## config.mk

```make
export PLATFORM = ihp-sg13g2
export DESIGN_NAME = rol_32_bit
export DESIGN_NICKNAME = d
export VERILOG_FILES = /design/src/rtl/rol_pkg.sv /design/src/rtl/rol_barrel_core.sv /design/src/rtl/rol_32_bit.sv
export SDC_FILE = /design/constraint.sdc
export NUM_CORES = 1
export LEC_CHECK = 0
export BUFFER_PORTS_ARGS = -buffer_cell sg13g2_buf_2
export CAP_MARGIN = 10
export CORE_MARGIN = 20
export CORE_UTILIZATION = 30
export CTS_CLUSTER_SIZE = 6
export DETAILED_ROUTE_END_ITERATION = 16
export PLACE_DENSITY = 0.57
export SYNTH_ARGS = -nofsm -noshare
export SYNTH_HDL_FRONTEND = slang
export SYNTH_SLANG_ARGS = --single-unit
```

## constraint.sdc

```tcl
create_clock -name clk -period 2.43 [get_ports clk]
set_input_delay 0.243 -clock clk [delete_from_list [all_inputs] [get_ports clk]]
set_output_delay 0.243 -clock clk [all_outputs]
set_load 0.01 [all_outputs]
```

## src/rtl/rol_pkg.sv

```systemverilog
// Shared types and widths for the rotate unit and its barrel core.
package rol_pkg;

  localparam int WIDTH   = 32;
  localparam int SHAMT_W = 5;

  typedef logic [WIDTH-1:0]   word_t;
  typedef logic [SHAMT_W-1:0] shamt_t;

endpackage

```

## src/rtl/rol_barrel_core.sv

```systemverilog
// Purely combinational log-depth left rotator: stage k rotates by 2^k when
// numRotates[k] is set, otherwise passes its input straight through.
module rol_barrel_core
  import rol_pkg::*;
(
  input  word_t  a,
  input  shamt_t numRotates,
  output word_t  rotated
);

  word_t stg [0:SHAMT_W];

  assign stg[0] = a;

  for (genvar k = 0; k < SHAMT_W; k++) begin : g_stage
    localparam int SH = 1 << k;
    word_t rot_k;
    assign rot_k      = {stg[k][WIDTH-SH-1:0], stg[k][WIDTH-1:WIDTH-SH]};
    assign stg[k+1]   = numRotates[k] ? rot_k : stg[k];
  end

  assign rotated = stg[SHAMT_W];

endmodule

```

## src/rtl/rol_32_bit.sv

```systemverilog
// Registered 32-bit rotate unit (one-cycle latency, valid flag).
// Optional right rotate via the dir port when ROL_32_BIT_ROR_EN is defined.
module rol_32_bit
  import rol_pkg::*;
(
  input  logic   clk,
  input  logic   rst_n,
  input  logic   in_valid,
  input  word_t  a,
  input  shamt_t numRotates,
`ifdef ROL_32_BIT_ROR_EN
  input  logic   dir,
`endif
  output word_t  z,
  output logic   out_valid
);

  shamt_t amt;
  word_t  rot;
  word_t  z_d, z_q;
  logic   vld_d, vld_q;

`ifdef ROL_32_BIT_ROR_EN
  // Right rotate by n is a left rotate by (WIDTH - n) mod WIDTH, i.e. -n in SHAMT_W bits.
  assign amt = dir ? shamt_t'(shamt_t'(0) - numRotates) : numRotates;
`else
  assign amt = numRotates;
`endif

  rol_barrel_core u_core (
    .a          (a),
    .numRotates (amt),
    .rotated    (rot)
  );

  always_comb begin
    z_d   = in_valid ? rot : z_q;
    vld_d = in_valid;
  end

  always_ff @(posedge clk or negedge rst_n) begin
    if (!rst_n) begin
      z_q   <= '0;
      vld_q <= 1'b0;
    end else begin
      z_q   <= z_d;
      vld_q <= vld_d;
    end
  end

  assign z         = z_q;
  assign out_valid = vld_q;

endmodule

```

Yosys cells after proc, flatten, opt, wreduce, memory -nomap -nowiden
Cells that the tools add are included.
- bits of input ports: 40
- word-level logic and storage cells: 7
- register bits after elaboration: 33
- mux-type cells: 5
- operators by type and width (cell ; count):
    $mux 32 ; 5

Logic depth before layout (Yosys ltp)
Gate-level depths: netlist of the first run.
- depth in word-level cells: 5
- mapped depth: 6

Modules after synthesis
From an unflattened synthesis of the first run, not the netlist that was laid out.
- cell total of the unflattened synthesis: 185
- area, all modules: 5813.3 um^2
- by module, submodules not included (module ; times used ; cells an instance ; area each (um^2)):
    rol_barrel_core ; 1 ; 116 ; 3431.0
    rol_32_bit ; 1 ; 69 ; 2382.3

Least setup slack after synthesis of the first run
Ideal clock, no wire load.
- path kind: input to register
- start point: in numRotates[3]
- end point: reg z_q[20] (netlist: z[20])
- path slack: 1.217 ns
- data required time: 2.308 ns
- stages: 5
- data arrival time: 1.091 ns
- cell sequence: buf_2 -> buf_4 -> mux4_1 -> mux4_1 -> mux2_1
- longest elaborated chain between the ends: 2
- ends and longest elaborated chain (element ; RTL line ; RTL):
    start, declared ; rol_32_bit.sv:10 ; input shamt_t numRotates,
    $mux 32 (2 in a row) ; rol_barrel_core.sv:19 ; assign stg[k+1] = numRotates[k] ? rot_k : stg[k];
    end signal, assigned ; rol_32_bit.sv:46 ; z_q <= z_d;
    end, declared ; rol_32_bit.sv:20 ; word_t z_d, z_q;
No other way between the ends.
A chain may end at the register's enable or synchronous reset.

Worst setup path after layout of the first run
- start point: in numRotates[0]
- end point: reg z_q[13] (netlist: z[13])
- longest elaborated chain between the ends: 5
- ends and longest elaborated chain (element ; RTL line):
    $mux 32 (5 in a row) ; rol_barrel_core.sv:19
No other way between the ends.

==> flow_summary.yaml, run 1 <==
run:
  maxCapViolations: 0
finish:
  area.growth.synth_to_final_pct: 9.77
  utilization: 0.347
  nets: 317
  n_antenna_cell: 0
  drive_gt1_frac: 0.408
logic_synthesis:
  synth_cells: 185
  ys_ff_latch: 33
  yosysSeqAreaShare: 0.280
  syn_nets: 225
  synth.distinct_cells: 9
  synth_warnings: 1
  syn_area_um2: 5780
  syn_area_per_cell_um2: 31.2
route:
  final_antenna_net_count: 0
  vias: 2108
  drt_drc_violations_left: 0
  dr.pass1.iters: 4
  viasPerCell: 7.48
  avgRoutedWirePerCell_um: 41.3
  drtIter0Drc: 105
  wirelength_um: 11700
die:
  rows: 35
  fp.dieW_um: 179
  io-pin-count: 73
  initial_utilization: 0.316
  die_h_um: 179
  die_area_um2: 31900
  taps: 0
  core_um2: 18300
placed_design:
  io_buffers: 72
  dp_slack_ns: 0.762
  detailed_place_hpwl_um: 9760
  place_congestion: 0.580
power:
  switching_share: 0.230
  ir_worst_vdd_uv: 3210
  seqPwrFrac: 0.524
  p_sw_w: 0.000402
  power.leakage_nw: 790
  p_total_w: 0.00175
  intPower_w: 0.00134
  powerDensity_nw_per_um2: 276
  pwr-share-clk: 0.155
  comb_power_share: 0.321
worst_setup_path:
  cp_slowest_cell: "mux2_2"
  regToRegStartpoint: "z[29]"
  crit_buf_inv: 3
  regToRegEndpoint: "z[29]"
  critPathMaxFanout: 8
  cp.arrival_ns: 1.56
  reg2reg_depth: 1
  critPathMaxStageDelay_ns: 0.26
  rrSetupSlack_ns: 2.00
  worstSetupStartpointType: "input port"
  path_cells: "buf_2 > buf_1 > buf_1 > mux2_2 > mux4_1 > mux4_1 > mux2_1"
  path_delay_family: "multiplexers"
  end_kind: "register"
  crit_type: "input port to register"
  required_ns: 2.53
grt:
  top_usage_layer: "Metal3"
  antenna_found_initial: 0
  gr-usage-metal3: 0.0998
  grt_start_max_net_pins: 9
  grtUsageTotal: 0.0488
  metal4_usage: 0
  metal2_usage: 0.0939
  overflow: 0
  grt_pass1_vias: 2415
  grt_first_pass_wirelength_um: 17200
clock_network:
  cts_tree: "built"
  clk_pin_slew_ns: 0.04
  cts_max_level: 3
  clock_sinks: 33
  root_buffer: "buf_4"
  postCtsResizedCells: 0
  postCtsSetupBuffers: 0
  cts_max_path_buffers: 2
  hold_buffers: 0
  clk_latency_ns: 0.22
  cts_buffers: 9
sta:
  fin_crit_ns: 1.46
  hold_viol_final: 0
  rsz0062_at_grt: "no"
  skew_ns: 0
  fmax_mhz: 686
  max-slew-margin-rel: 0.854
  drv_fanout: 0
  fin_crit_sh: 0.600
  tns_ns: 0
  tightestPinTransition_ns: 0.365
  slew_violations: 0
  setup_viol: 0
  fin_ws_ns: 0.972
hold_path:
  hold_start: "in_valid"
  hold_path_end: "out_valid"
  hp-class: "input port to register"
  hold-path-cell-count: 1
outcome:
  outcome: "completed"
synthesized netlist by cell type:
cell type / count / area, um^2
dfrbpq_1: 33 / 1620
buf_2: 8 / 72.6
buf_16: 7 / 318
mux2_1: 32 / 581
buf_8: 1 / 23.6
mux4_1: 64 / 2440
mux2_2: 32 / 639
buf_1: 4 / 29.0
buf_4: 4 / 58.1
metal layers:
metal,wire (um),vias up
Metal4,24,0
Metal3,6890,12
Metal1,-,1081
Metal2,4750,1015
Metal5,0,-
worst max path at each step:
stage | startpoint | end | cells past startpoint
6_report | numRotates[0] | z[13] | 7
5_1_grt | numRotates[0] | z[19] | 7
4_1_cts | numRotates[0] | z[13] | 7
3_5_place_dp | numRotates[0] | z[15] | 7
3_3_place_gp | numRotates[0] | z[15] | 7
2_1_floorplan | numRotates[3] | z[20] | 5
placed cells by master (no fill, tap or decap):
cell | Yosys | layout
buf_2 | 8 | 74
mux4_1 | 64 | 64
dfrbpq_1 | 33 | 33
mux2_2 | 32 | 32
mux2_1 | 32 | 32
buf_1 | 4 | 31
buf_4 | 4 | 9
inv_1 | 0 | 7
final cells by class:
type / count / area (um^2)
fillers: 1142 / 11900
multi-input cells: 128 / 3660
flip-flops and latches: 33 / 1620
repair buffers: 105 / 896
clock buffers: 9 / 131
clock inverters: 7 / 38.1
power by group through the flow:
stage                     clock (W)  sequential [W]  combinational, W
after detailed placement          0        0.000925          0.000567
after CTS                  0.000277        0.000920          0.000568
final                      0.000271        0.000915          0.000560
after floorplan                   0        0.000937          0.000372
after global routing       0.000302        0.000928          0.000602
after global placement            0        0.000926          0.000560
metrics by stage:
stage,cell area (um^2),cells,hold WS (ns)
after floorplan,5780,185,0.275
after global placement,6170,266,0.308
after detailed placement,6170,266,0.309
after CTS,6340,282,0.181
after global routing,6340,282,0.174
final,6340,282,0.188
state kept, by name, indices dropped and copies added (netlist names):
register,count
z,32
out_valid,1
logic make-up (layout without fill, tap and decap cells):
kind of cell | count (synthesis) | count (layout) | share of synthesized area
multiplexers | 128 | 128 | 0.633
flip-flops | 33 | 33 | 0.280
buffers and inverters | 24 | 121 | 0.0867
(Power assumes the default switching activity.)
==> inputs of run 2 (changes only) <==
clock period = 1.45 ns   (was 2.43 ns; I/O delays follow)
==> flow_summary.yaml, run 2 (synthesis gave the netlist of run 1 again) <==
clock_network:
  cts_max_level: 3
  cts_buffers: 9
  clock_sinks: 33
  clk_pin_slew_ns: 0.04
  hold_buffers: 0
  root_buffer: "buf_4"
  postCtsResizedCells: 0
  cts_max_path_buffers: 2
  cts_tree: "built"
  postCtsSetupBuffers: 0
  clk_latency_ns: 0.22
power:
  seqPwrFrac: 0.520
  comb_power_share: 0.323
  switching_share: 0.231
  intPower_w: 0.00226
  p_sw_w: 0.000682
  powerDensity_nw_per_um2: 456
  power.leakage_nw: 782
  ir_worst_vdd_uv: 1600
  p_total_w: 0.00295
  pwr-share-clk: 0.157
sta:
  rsz0062_at_grt: "no"
  fin_crit_ns: 1.15
  skew_ns: 0
  setup_viol: 0
  fmax_mhz: 870
  slew_violations: 0
  tightestPinTransition_ns: 0.244
  hold_viol_final: 0
  max-slew-margin-rel: 0.903
  fin_crit_sh: 0.792
  drv_fanout: 0
  fin_ws_ns: 0.301
  tns_ns: 0
route:
  drtIter0Drc: 67
  vias: 2123
  final_antenna_net_count: 0
  dr.pass1.iters: 4
  avgRoutedWirePerCell_um: 41.9
  viasPerCell: 7.45
  wl_metal4_um: 49
  drt_drc_violations_left: 0
  wirelength_um: 11900
  wl_metal2_um: 4930
  dr_wl_metal3_um: 6970
placed_design:
  io_buffers: 72
  dp_slack_ns: 0.0775
  place_area_um2: 6290
  detailed_place_hpwl_um: 10100
  place_congestion: 0.594
worst_setup_path:
  required_ns: 1.55
  path_delay_family: "multiplexers"
  critPathMaxFanout: 8
  rrSetupSlack_ns: 1.03
  worstSetupStartpointType: "input port"
  cp_slowest_cell: "mux4_1"
  critPathMaxStageDelay_ns: 0.26
  path_cells: "buf_2 > buf_2 > mux2_2 > mux4_1 > mux4_1 > mux2_1"
  reg2reg_depth: 1
  regToRegStartpoint: "z[15]"
  cp.arrival_ns: 1.25
  crit_buf_inv: 2
  end_kind: "register"
  regToRegEndpoint: "z[15]"
  crit_type: "input port to register"
finish:
  n_antenna_cell: 0
  layout_commonest_cell: "buf_2"
  stdcell_area_um2: 6460
  largest_reg_flops: 32
  utilization: 0.353
  nets: 320
  area.growth.synth_to_final_pct: 11.9
  layout_common_cells: "buf_2 (80), mux4_1 (64), dfrbpq_1 (33)"
  drive_gt1_frac: 0.446
die:
  initial_utilization: 0.316
  rows: 35
  die_area_um2: 31900
  io-pin-count: 73
  fp.dieW_um: 179
  die_h_um: 179
  taps: 0
  core_um2: 18300
run:
  maxCapViolations: 0
grt:
  grt_start_max_net_pins: 9
  antenna_found_initial: 0
  overflow: 0
  grt_pass1_vias: 2509
  grt_first_pass_wirelength_um: 17900
  grtUsageTotal: 0.0504
hold_path:
  hold_start: "in_valid"
  hp-class: "input port to register"
  hold-path-cell-count: 2
  hold_path_end: "out_valid"
outcome:
  outcome: "completed"
## run 2: cell count changes in the layout (fill, tap and decap cells not counted), sizes merged
cell,delta
buf,+3
## run 2: per-layer routing
metal / track usage / part of all wire / up-vias
Metal3: 0.103 / 0.58 / 8
Metal2: 0.0976 / 0.41 / 1027
Metal5: 0 / 0 / -
Metal1: - / - / 1088
Metal4: 0 / 0.0041 / 0
## run 2: power by group through the flow
stage          registers [W]  logic (W)  clock network (W)
6_report             0.00153   0.000952           0.000462
5_1_grt              0.00155    0.00103           0.000513
4_1_cts              0.00154   0.000965           0.000472
3_5_place_dp         0.00155   0.000963                  0
3_3_place_gp         0.00155   0.000957                  0
2_1_floorplan        0.00157   0.000624                  0
## run 2: final cells by class
class	count	area, um^2
repair buffers	108	1020
fillers	1151	11800
clock buffers	9	131
flip-flops and latches	33	1620
clock inverters	7	38.1
multi-input cells	128	3660
## run 2: per-stage QoR
| stage | hold slack, ns | instances |
|---|---|---|
| after floorplan | 0.177 | 185 |
| after global placement | 0.309 | 269 |
| after detailed placement | 0.310 | 269 |
| after CTS | 0.163 | 285 |
| after global routing | 0.163 | 285 |
| final | 0.167 | 285 |
## run 2: how the worst max path moves through the flow
stage | from | endpoint | slack, ns | cells past startpoint
6_report | numRotates[0] | z[24] | 0.30 | 6
5_1_grt | numRotates[0] | z[20] | 0.27 | 6
4_1_cts | numRotates[0] | z[24] | 0.31 | 6
3_5_place_dp | numRotates[0] | z[24] | 0.08 | 6
3_3_place_gp | numRotates[0] | z[24] | 0.09 | 6
2_1_floorplan | numRotates[3] | z[20] | 0.34 | 5
